$ cat src/rtl/timer_peripheral_pkg.sv
// Shared definitions for the timer peripheral: register offsets, TCON bit
// positions and the word-exact address decoder used by the bus read mux.
package timer_peripheral_pkg;

    localparam logic [31:0] OFF_TH      = 32'h0000_0000;
    localparam logic [31:0] OFF_TL      = 32'h0000_0004;
    localparam logic [31:0] OFF_TCON    = 32'h0000_0008;
    localparam logic [31:0] OFF_SYSTICK = 32'h0000_0014;

    localparam int TCON_EN = 0;
    localparam int TCON_IE = 1;
    localparam int TCON_IS = 2;

    typedef enum logic [2:0] {
        SEL_NONE,
        SEL_TH,
        SEL_TL,
        SEL_TCON,
        SEL_SYSTICK
    } reg_sel_e;

    // Exact byte-address match only; holes inside the window decode to none.
    function automatic reg_sel_e decode_addr(input logic [31:0] addr,
                                             input logic [31:0] base);
        reg_sel_e sel;
        sel = SEL_NONE;
        if (addr == base + OFF_TH)           sel = SEL_TH;
        else if (addr == base + OFF_TL)      sel = SEL_TL;
        else if (addr == base + OFF_TCON)    sel = SEL_TCON;
        else if (addr == base + OFF_SYSTICK) sel = SEL_SYSTICK;
        return sel;
    endfunction

endpackage

$ cat src/rtl/timer_prescaler.sv
// Clock prescaler: one tick every PRESCALE enabled cycles, restarted by clr.
module timer_prescaler #(
    parameter int PRESCALE = 1
) (
    input  logic clk,
    input  logic reset,
    input  logic en,
    input  logic clr,
    output logic tick
);

    localparam int            CW   = (PRESCALE > 1) ? $clog2(PRESCALE) : 1;
    localparam logic [CW-1:0] TERM = CW'(PRESCALE - 1);

    // Down-counter holding cycles remaining before the next tick; a fresh
    // period (TERM) is equivalent to an up-count starting at zero.
    logic [CW-1:0] cnt_q, cnt_d;

    assign tick = en && (cnt_q == '0);

    always_comb begin
        cnt_d = cnt_q;
        if (clr) begin
            cnt_d = TERM;
        end else if (en) begin
            cnt_d = (cnt_q == '0) ? TERM : cnt_q - CW'(1);
        end
    end

    always_ff @(posedge clk or negedge reset) begin
        if (!reset) begin
            cnt_q <= TERM;
        end else begin
            cnt_q <= cnt_d;
        end
    end

endmodule

$ cat src/rtl/timer_peripheral.sv
// Memory-mapped timer: TH reload, TL counter, TCON control/status and a
// free-running SYSTICK, with a registered overflow interrupt request.
module timer_peripheral
    import timer_peripheral_pkg::*;
#(
    parameter logic [31:0] BASE_ADDR = 32'h4000_0000,
    parameter int          PRESCALE  = 1
) (
    input  logic        clk,
    input  logic        reset,
    input  logic [31:0] addr,
    input  logic        Mem_rd,
    input  logic        Mem_wr,
    input  logic [31:0] Write_data,
    output logic [31:0] Read_data,
    output logic        hit,
    output logic        irq
);

    reg_sel_e    sel;
    logic        wr_th, wr_tl, wr_tcon;
    logic        tick, ovf;
    logic [31:0] th_q, th_d;
    logic [31:0] tl_q, tl_d;
    logic [31:0] systick_q, systick_d;
    logic [2:0]  tcon_q, tcon_d;
    logic        irq_q, irq_d;

    assign sel     = decode_addr(addr, BASE_ADDR);
    assign hit     = (sel != SEL_NONE);
    assign wr_th   = Mem_wr && (sel == SEL_TH);
    assign wr_tl   = Mem_wr && (sel == SEL_TL);
    assign wr_tcon = Mem_wr && (sel == SEL_TCON);

    timer_prescaler #(
        .PRESCALE(PRESCALE)
    ) u_prescaler (
        .clk  (clk),
        .reset(reset),
        .en   (tcon_q[TCON_EN]),
        .clr  (wr_tcon),
        .tick (tick)
    );

    assign ovf = tick && (tl_q == 32'hFFFF_FFFF);

    // Overflow reloads from the pre-edge TH; a CPU write to TL overrides the
    // count, and an overflow status set beats a same-edge clear.
    always_comb begin
        th_d      = th_q;
        tl_d      = tl_q;
        tcon_d    = tcon_q;
        irq_d     = tcon_q[TCON_IE] & tcon_q[TCON_IS];
        systick_d = systick_q + 32'd1;

        if (wr_th) th_d = Write_data;

        if (tick)  tl_d = ovf ? th_q : tl_q + 32'd1;
        if (wr_tl) tl_d = Write_data;

        if (wr_tcon) begin
            tcon_d[TCON_IE:TCON_EN] = Write_data[1:0];
            if (!Write_data[TCON_IS]) tcon_d[TCON_IS] = 1'b0;
        end
        if (ovf && tcon_q[TCON_IE]) tcon_d[TCON_IS] = 1'b1;
    end

    always_ff @(posedge clk or negedge reset) begin
        if (!reset) begin
            th_q      <= '0;
            tl_q      <= '0;
            tcon_q    <= '0;
            systick_q <= '0;
            irq_q     <= 1'b0;
        end else begin
            th_q      <= th_d;
            tl_q      <= tl_d;
            tcon_q    <= tcon_d;
            systick_q <= systick_d;
            irq_q     <= irq_d;
        end
    end

    always_comb begin
        Read_data = '0;
        if (Mem_rd) begin
            case (sel)
                SEL_TH:      Read_data = th_q;
                SEL_TL:      Read_data = tl_q;
                SEL_TCON:    Read_data = {29'd0, tcon_q};
                SEL_SYSTICK: Read_data = systick_q;
                default:     Read_data = '0;
            endcase
        end
    end

    assign irq = irq_q;

endmodule

$ cat config.mk
export PLATFORM = asap7
export DESIGN_NAME = timer_peripheral
export DESIGN_NICKNAME = d
export VERILOG_FILES = /design/src/rtl/timer_peripheral_pkg.sv /design/src/rtl/timer_prescaler.sv /design/src/rtl/timer_peripheral.sv
export SDC_FILE = /design/constraint.sdc
export NUM_CORES = 1
export LEC_CHECK = 0
export BUFFER_PORTS_ARGS = -buffer_cell BUFx2_ASAP7_75t_R
export CORE_ASPECT_RATIO = 1.2
export CORE_UTILIZATION = 45
export CORNER = TC
export CTS_CLUSTER_SIZE = 30
export DETAILED_ROUTE_END_ITERATION = 8
export HOLD_SLACK_MARGIN = 3.0
export PLACE_DENSITY = 0.66
export SLEW_MARGIN = 0
export SYNTH_ARGS = -nofsm -noshare
export SYNTH_HDL_FRONTEND = slang
export SYNTH_HIERARCHICAL = 1
export SYNTH_MINIMUM_KEEP_SIZE = 0
export SYNTH_SLANG_ARGS = --single-unit
$ cat constraint.sdc
# times in ps, capacitances in fF
create_clock -name clk -period 386 [get_ports clk]
set_clock_uncertainty 5 [all_clocks]
set_input_delay 77.2 -clock clk [delete_from_list [all_inputs] [get_ports clk]]
set_output_delay 77.2 -clock clk [all_outputs]
set_load 5 [all_outputs]
# After elaboration in Yosys (flattened, before gate mapping)
# Index checks and enable logic that the tools add are counted.
# totals
register_bits	101
latch_bits	0
mem_bits_rw	0
rom_bits	0
input_bits	68
out_inout_bits	34
word_cells	48
n_memories	0
# op_classes
add_sub_neg	3
n_mul	0
div_mod_pow	0
magnitude_cmp	0
n_eq_ne	10
shifts	0
mux	15
bitwise_logic	2
reduce_logical	11
# op_table
operator	n
$eq 32x31->1 const B	4
$mux 32	4
$pmux 32 s4	1
$add 32x1->32 const B	2
$eq 32x32->1 const B	1
$mux 3	5
$eq 3x2->1 const B	2
$logic_and 1x1->1	6
$reduce_bool 2->1	3
$mux 1	5
$eq 3x1->1 const B	1
$eq 3x3->1 const B	1
$reduce_bool 3->1	1
$ne 2x1->1 const B	1
$reduce_and 2->1	1
$and 1x1->1	1
$not 1->1	1
$sub 1x1->1 const B	1

# Longest topological paths before layout
# Gate-level depths: netlist of the first run.
# depth
ltp_word	9
mapped_depth	10
ltp_nobuf	7

# Cells and area by module
# The synthesis of the first run kept the hierarchy.
# modules_own_cells
module	instances	cells_each	area_per_inst_um2	seq_area_each_um2
timer_peripheral	1	680	94.493	37.908
timer_prescaler	1	1	0.073	0.000

# Worst setup path after synthesis of the first run
# OpenSTA, ideal clock, no wires.
# synth_timing
path_kind	input port to output port
start	input addr[21]
end	output Read_data[20]
arrival_time_ps	361.3
t_required_ps	303.8
slack_ps	-57.5
cell_stages	9
n_path_buf	3
cell_sequence	OR4x1 -> OR5x1 -> NOR2x1 -> AND3x1 -> BUFx2 -> AND2x2 -> BUFx2 -> BUFx2 -> OA21x2
# synth_between
elab_chain_len	8
elab_cells_between_ends	14
classes_between	eq/ne: 8; mux: 6
# synth_rtl
element	line	text
from (decl)	timer_peripheral.sv:11	input logic [31:0] addr,
$eq 32x31->1	timer_peripheral_pkg.sv:30	else if (addr == base + OFF_SYSTICK) sel = SEL_SYSTICK;
$mux 3	timer_peripheral_pkg.sv:30	
$mux 3	timer_peripheral_pkg.sv:29	else if (addr == base + OFF_TCON) sel = SEL_TCON;
$mux 3	timer_peripheral_pkg.sv:28	else if (addr == base + OFF_TL) sel = SEL_TL;
$mux 3 (*)	timer_peripheral_pkg.sv:27	if (addr == base + OFF_TH) sel = SEL_TH;
$eq 3x3->1 (tied with other cells)	timer_peripheral.sv:87	case (sel)
$pmux 32 s4 (*)	timer_peripheral.sv:87	
$mux 32 (*)	timer_peripheral.sv:86	if (Mem_rd) begin
to (decl)	timer_peripheral.sv:15	output logic [31:0] Read_data,
# Mark *: on every way between the ends. The rest lies on a longest branch, timed or not.

# Final worst setup path of the first run
# layout_timing
start	input addr[25]
end	output Read_data[28]
# Same word-level chain as after synthesis.

==> results.tsv, run 1 <==
metric	value	unit
Sum Neg Setup Slack	-1404	ps
Die ar.	272	µm²
Mapped Area	94.5	µm²
number of core rows	58	
# setup viols final	32	
Reg area	37.9	µm²
M2 WL	800	µm
Total GRT Usage	0.102	
largest stage delay on the critical path	49	ps
Die X	15.2	µm
Antenna diodes	0	
failing checks	negative setup slack	
Yosys warning count	33	
Cells after Synth	680	
antenna-violating nets left	0	
Mean Syn Cell Area	0.139	µm²
pwr dens	3670	mW/mm²
Max Cap Viol	0	
Lkg Pwr	115	nW
dpl hpwl	1.67	mm
Critical Path Source Type	primary input	
ratio of cells with drive above 1 in the final layout	0.406	
final hold violation count	0	
Worst-Skew Late Latency	68	ps
outcome	finished with violations	
fin util	0.568	
Clock Pin Slew Worst Setup and Hold Paths	30	ps
WL M3	1.20	mm
Req. time, crit path	304	ps
Slew Limit Fails	0	
Bufs and invs on worst path	4	
clock sink count	100	
final hold slack	11.2	ps
clk buf depth	2	
CP endpoint kind	primary output	
1st-iter DRT viols	135	
Place WS	-48.0	ps
Slew HR	0.593	
largest net degree at the start of global routing	67	
area delta synth->final	24.0	%
routed vias/inst	7.24	
vias in the first global route	6956	
first drt pass iteration count	4	
final setup margin	-47.0	ps
f_max	2310	MHz
clk root buf	BUFx4	
WL final	2.28	mm
DR WL/cell	2.22	µm
M4 wire len	211	µm
final net count	975	
minimum clock period	433	ps
CP max stage cell	AND4x2	
Non-Filler Instances	1027	
cts bufs inserted	9	
worst slew pin tran	130	ps
fillers	1099	
routed via count	7436	
Placer Congestion	0.587	
Multi-input gate area	51.6	µm²
port bufs	101	
critical path class	in2out	
Core Area	206	µm²
Placed Cells	1007	
total congestion overflow	0	
first-pass GRT wire length	3.55	mm
min-delay worst type	in2async	
die height	17.9	µm
CTS tree	built	
Max IR drop VDD	1400	µV
CP Max Fanout	8	
unrepaired setup endpoints after global routing	true	
fin crit share	1.12	
Crit path max-delay family	simple AND/OR/NAND/NOR gates	
IO Pins	102	
residual DRC count	0	
Initial Utilization	0.458	
Worst Path Arrival	351	ps
cell breakdown of the critical path	BUFx12f > OR4x1 > OR4x1 > BUFx3 > NOR2x2 > AND4x2 > BUFx6f > OA211x2 > OA21x2 > BUFx6f	
H-tree depth	3	
-- registers in the layout (all words and copies together) (netlist names) --
name,count
tl_q,32
tcon_q,3
irq,1
th_q,32
systick_q,32
-- area by class of cell --
type                       instances  share of cell area
multi-input combinational        492               0.441
sequential                       100               0.324
timing repair buffer             161               0.139
tie                              100              0.0373
tap                              116              0.0289
inverter                          43              0.0161
clock buffer                      13              0.0132
clock inverter                     2             0.00174
-- worst paths after layout --
check                              start       endpoint  cells after the start  slack [ps]
max                             addr[25]  Read_data[28]                     10         -47
min                                reset  systick_q[31]                      1          11
max reg2reg                     tl_q[24]        tl_q[0]                      7          13
min reg2reg                    tcon_q[2]      tcon_q[2]                      1          58
max in group asynchronous          reset       tl_q[25]                      2         254
min in group clk           Write_data[5]        tl_q[5]                      2          21
-- routing by layer --
layer  GRT usage  part of all wire  vias up
M4        0.0265             0.093       61
M3         0.219              0.53      434
M7             0                 0        -
M6             0                 0        0
M5        0.0295             0.029        0
M2         0.222              0.35     4172
M1             -                 -     2769
-- metrics by stage --
stage | instance area [µm²] | power, W
after global placement | 112 | 0.000257
after floorplan | 99.4 | 0.000234
after CTS | 117 | 0.000431
after global routing | 117 | 0.000442
after detailed placement | 112 | 0.000257
final | 117 | 0.000430
-- layout by cell type, fill, tap and decap left out, types with 3 or more instances in the layout --
| master | n |
|---|---|
| TIEHIx1 | 100 |
| NAND2x1 | 70 |
| AO22x1 | 3 |
| OAI22x1 | 5 |
| XNOR2x2 | 23 |
| DFFASRHQNx1 | 100 |
| AND5x1 | 3 |
| OA211x2 | 47 |
| BUFx2 | 61 |
| OA21x2 | 68 |
| OA222x2 | 3 |
| OR2x2 | 14 |
| OR5x1 | 21 |
| AND3x1 | 8 |
| NOR2x1 | 54 |
| OAI21x1 | 17 |
| INVx1 | 43 |
| BUFx6f | 44 |
| BUFx3 | 52 |
| AO21x1 | 29 |
| XOR2x2 | 11 |
| BUFx4 | 9 |
| OR3x1 | 42 |
| BUFx10 | 3 |
| OR4x1 | 29 |
| AOI211x1 | 9 |
| AND2x2 | 20 |
| AO32x1 | 3 |
-- what timing repair did --
action                     in CTS  in global routing
hold buffers                    0                  0
setup endpoints to repair      32                 33
pin swaps                      12                 15
setup buffers                   0                  3
gates resized for setup       118                  7
gates cloned                    1                  1
-- power breakdown --
group	switching [W]	leakage, nW	internal, W	total, W
sequential	0.00000000801	17.3	0.000210	0.000210
combinational	0.0000262	96.0	0.0000157	0.0000420
clock	0.000102	2.18	0.0000760	0.000178
total	0.000129	115	0.000302	0.000430
No activity file was read; power rests on OpenSTA's default activity.
==> run 2, diff against run 1 <==
--- a/config.mk
+++ b/config.mk
@@ -7,12 +7,12 @@
 export LEC_CHECK = 0
 export BUFFER_PORTS_ARGS = -buffer_cell BUFx2_ASAP7_75t_R
 export CORE_ASPECT_RATIO = 1.2
-export CORE_UTILIZATION = 45
+export CORE_UTILIZATION = 50
 export CORNER = TC
 export CTS_CLUSTER_SIZE = 30
 export DETAILED_ROUTE_END_ITERATION = 8
 export HOLD_SLACK_MARGIN = 3.0
-export PLACE_DENSITY = 0.66
+export PLACE_DENSITY = 0.72
 export SLEW_MARGIN = 0
 export SYNTH_ARGS = -nofsm -noshare
 export SYNTH_HDL_FRONTEND = slang
==> results.tsv, run 2 (synthesized netlist as in run 1, its figures left out) <==
metric	value	unit
Placed Cells	996	
largest stage delay on the critical path	47	ps
CP Max Fanout	16	
outcome	finished with violations	
failing checks	negative setup slack	
first-pass GRT wire length	3.54	mm
fillers	997	
cell mode on critical path	OR4x1	
critical path class	in2out	
f_max	2320	MHz
WL final	2.26	mm
cts bufs inserted	9	
final hold violation count	0	
clk root buf	BUFx4	
residual DRC count	0	
Worst Path Arrival	349	ps
dpl hpwl	1.64	mm
Non-Filler Instances	1014	
Placer Congestion	0.585	
final setup margin	-45.2	ps
ratio of cells with drive above 1 in the final layout	0.399	
Critical Path Source Type	primary input	
worst slew pin tran	137	ps
area delta synth->final	23.4	%
1st-iter DRT viols	189	
vias in the first global route	7024	
fin crit share	1.12	
Slew HR	0.573	
largest net degree at the start of global routing	70	
Lkg Pwr	114	nW
Max Cap Viol	0	
first drt pass iteration count	4	
min-delay worst type	in2async	
H-tree depth	3	
Max IR drop VDD	2570	µV
routed vias/inst	7.43	
Clock Pin Slew Worst Setup and Hold Paths	31	ps
fin area	117	µm²
die height	17.1	µm
final net count	967	
CTS tree	built	
largest registers	systick_q (32), th_q (32), tl_q (32)	
routed via count	7532	
clock sink count	100	
Antenna diodes	0	
CP endpoint kind	primary output	
Slew Limit Fails	0	
Worst-Skew Late Latency	68	ps
fin util	0.630	
clk buf depth	2	
number of core rows	55	
minimum clock period	431	ps
# setup viols final	32	
Die ar.	248	µm²
cell breakdown of the critical path	BUFx12f > OR4x1 > OR4x1 > OR2x2 > OR4x1 > BUFx6f > NOR2x1 > OA21x2 > BUFx3	
unrepaired setup endpoints after global routing	true	
Die X	14.6	µm
Total GRT Usage	0.111	
Placed Area	112	µm²
Initial Utilization	0.510	
antenna-violating nets left	0	
IO Pins	102	
Req. time, crit path	304	ps
most frequent cells in the layout	DFFASRHQNx1, TIEHIx1, NAND2x1	
port bufs	101	
CP max stage cell	OR4x1	
pwr dens	3900	mW/mm²
DR WL/cell	2.23	µm
total congestion overflow	0	
Core Area	185	µm²
Sum Neg Setup Slack	-1184	ps
-- run 2: critical path: cells and delay by family --
| family | cells | cell delay [ps] |
|---|---|---|
| and+or+nand+nor | 5 | 169 |
| buffers and inverters | 3 | 66 |
| AOI/OAI and AO/OA | 1 | 25 |
-- run 2: final cells by class --
class | count | area [µm²] | share of cell area
multi-input combinational | 492 | 51.6 | 0.442
sequential | 100 | 37.9 | 0.325
timing repair buffer | 153 | 15.4 | 0.132
tie | 100 | 4.37 | 0.0375
tap | 110 | 3.21 | 0.0275
clock buffer | 14 | 1.88 | 0.0161
inverter | 43 | 1.88 | 0.0161
clock inverter | 2 | 0.437 | 0.00375
-- run 2: worst paths after layout --
path | startpoint | to | slack [ps] | depth (start not counted)
min in group clk | Write_data[14] | tl_q[14] | 21 | 2
worst min-delay path | reset | systick_q[29] | 11 | 1
worst max register to register | systick_q[1] | systick_q[29] | 8 | 6
worst max-delay path | addr[25] | Read_data[17] | -45 | 9
max in group asynchronous | reset | th_q[10] | 251 | 2
worst min register to register | tcon_q[2] | tcon_q[2] | 61 | 1
-- run 2: routing by layer --
layer / GRT usage / wire [µm] / vias to the layer above
M5: 0.0223 / 47 / 0
M7: 0 / 0 / -
M4: 0.0324 / 245 / 68
M2: 0.244 / 789 / 4221
M6: 0 / 0 / 0
M1: - / - / 2754
M3: 0.241 / 1180 / 489
-- run 2: per-stage QoR --
stage	setup slack, ps	hold slack (ps)	total power (W)
finish	-45.2	11.0	0.000455
global route	-50.5	9.20	0.000467
CTS	-40.7	11.1	0.000456
detailed placement	-50.6	62.2	0.000257
global placement	-47.9	61.3	0.000257
floorplan	-17.9	51.0	0.000234
-- run 2: repair_timing --
| action | in CTS | in global routing |
|---|---|---|
| pin swaps | 1 | 1 |
| setup buffers | 0 | 2 |
| hold endpoints to repair | 0 | 0 |
| endpoints found under the setup margin | 32 | 35 |
| resized for setup | 97 | 5 |
| hold buffers | 0 | 0 |
-- run 2: power by group --
group / internal, W / switching, W / total [W]
Sequential: 0.000210 / 0.00000000754 / 0.000210
Clock: 0.0000958 / 0.000108 / 0.000204
Combinational: 0.0000151 / 0.0000263 / 0.0000415
Total: 0.000321 / 0.000135 / 0.000455
==> run 3, diff against run 2 <==
--- a/config.mk
+++ b/config.mk
@@ -12,7 +12,7 @@
 export CTS_CLUSTER_SIZE = 30
 export DETAILED_ROUTE_END_ITERATION = 8
 export HOLD_SLACK_MARGIN = 3.0
-export PLACE_DENSITY = 0.72
+export PLACE_DENSITY = 0.73
 export SLEW_MARGIN = 0
 export SYNTH_ARGS = -nofsm -noshare
 export SYNTH_HDL_FRONTEND = slang
==> results.tsv, run 3 (synthesized netlist as in run 1, its figures left out) <==
metric	value	unit
largest stage delay on the critical path	52	ps
final hold slack	7.25	ps
first drt pass iteration count	4	
fillers	978	
die height	17.1	µm
min-delay worst type	in2async	
clock sink count	100	
Max Cap Viol	0	
Worst-Skew Late Latency	67	ps
outcome	finished with violations	
final setup margin	-43.4	ps
Req. time, crit path	304	ps
pwr dens	3740	mW/mm²
CP endpoint kind	primary output	
WL final	2.23	mm
first-pass GRT wire length	3.49	mm
IO Pins	102	
Worst Path Arrival	347	ps
Lkg Pwr	113	nW
Placed Cells	996	
routed via count	7499	
Multi-input gate area	51.6	µm²
failing checks	negative setup slack	
DR WL/cell	2.20	µm
CP Max Fanout	18	
critical path class	in2out	
ratio of cells with drive above 1 in the final layout	0.398	
1st-iter DRT viols	211	
minimum clock period	429	ps
Initial Utilization	0.510	
unrepaired setup endpoints after global routing	true	
total congestion overflow	0	
Placer Congestion	0.584	
reg2reg setup slack	11	ps
Crit. Startpoint	addr[7]	
Reg area	37.9	µm²
Clock Pin Slew Worst Setup and Hold Paths	29	ps
vias in the first global route	7028	
Core Area	185	µm²
Place WS	-49.5	ps
residual DRC count	0	
number of core rows	55	
cell breakdown of the critical path	BUFx3 > OR2x2 > OR5x1 > OR2x2 > OR4x1 > BUFx10 > OA222x2 > NOR2x1 > BUFx3	
# setup viols final	32	
antenna-violating nets left	0	
dpl hpwl	1.64	mm
Critical R2R Capture	tl_q[4]	
largest net degree at the start of global routing	75	
Critical Path Source Type	primary input	
clk buf depth	2	
clk root buf	BUFx4	
final net count	965	
largest registers	systick_q (32), th_q (32), tl_q (32)	
port bufs	101	
Total GRT Usage	0.110	
Die X	14.6	µm
CP max stage cell	OR5x1	
cts bufs inserted	9	
Slew HR	0.464	
Slew Limit Fails	0	
Antenna diodes	0	
H-tree depth	3	
Max IR drop VDD	1930	µV
routed vias/inst	7.41	
f_max	2330	MHz
Die ar.	248	µm²
most frequent cells in the layout	DFFASRHQNx1, TIEHIx1, NAND2x1	
CTS tree	built	
crit path capture	Read_data[1]	
Reg-to-Reg Start	tl_q[24]	
final hold violation count	0	
area delta synth->final	22.4	%
worst reg2reg path depth	7	
worst slew pin tran	171	ps
fin crit share	1.11	
Non-Filler Instances	1012	
run 3: changes by cell type in the layout (fill, tap and decap cells not counted), sizes merged:
cell and delta:
CKINVDC -1, BUF -2, INV +1
run 3: report_power, final:
group          switching [W]  internal (W)   total, W
Sequential     0.00000000650      0.000210   0.000210
Clock               0.000101     0.0000802   0.000182
Combinational      0.0000262     0.0000144  0.0000408
run 3: critical path: cells and delay by family:
family / cells / cell delay (ps)
buffers and inverters: 3 / 74
and+or+nand+nor: 5 / 160
AOI/OAI and AO/OA: 1 / 33
run 3: how the worst min path moves through the flow:
stage | endpoint | slack [ps] | cells after the start
2_1_floorplan | irq | 51 | 0
3_3_place_gp | tcon_q[2] | 61 | 1
3_5_place_dp | tcon_q[2] | 61 | 1
4_1_cts | systick_q[27] | 9 | 1
5_1_grt | systick_q[29] | 6 | 1
6_report | systick_q[29] | 7 | 1
run 3: layout make-up:
type | count | share of cell area
clock buffer | 14 | 0.0142
sequential | 100 | 0.328
inverter | 43 | 0.0163
clock inverter | 2 | 0.00151
tie | 100 | 0.0378
multi-input combinational | 492 | 0.446
timing repair buffer | 151 | 0.129
tap | 110 | 0.0277
run 3: repair_timing:
item,4_1_cts,5_1_grt
pin swaps,1,0
setup buffers,0,0
gates resized for setup,107,1
hold buffers,0,0
endpoints found under the hold margin,0,0
endpoints found under the setup margin,32,32
run 3: through the flow:
step           utilization  power (W)  TNS (ps)  area, µm²
2_1_floorplan            -   0.000234      -398       99.4
3_3_place_gp         0.601   0.000256     -1293        111
3_5_place_dp         0.601   0.000257     -1420        111
4_1_cts              0.624   0.000433     -1041        116
5_1_grt              0.625   0.000445     -1338        116
6_report             0.625   0.000432     -1103        116
run 3: layer usage:
| metal | GRT usage | routed length (µm) | vias to the layer above |
|---|---|---|---|
| M1 | - | - | 2750 |
| M2 | 0.247 | 782 | 4164 |
| M3 | 0.234 | 1160 | 517 |
| M4 | 0.0288 | 227 | 68 |
| M5 | 0.0257 | 62 | 0 |
| M6 | 0 | 0 | 0 |
| M7 | 0 | 0 | - |
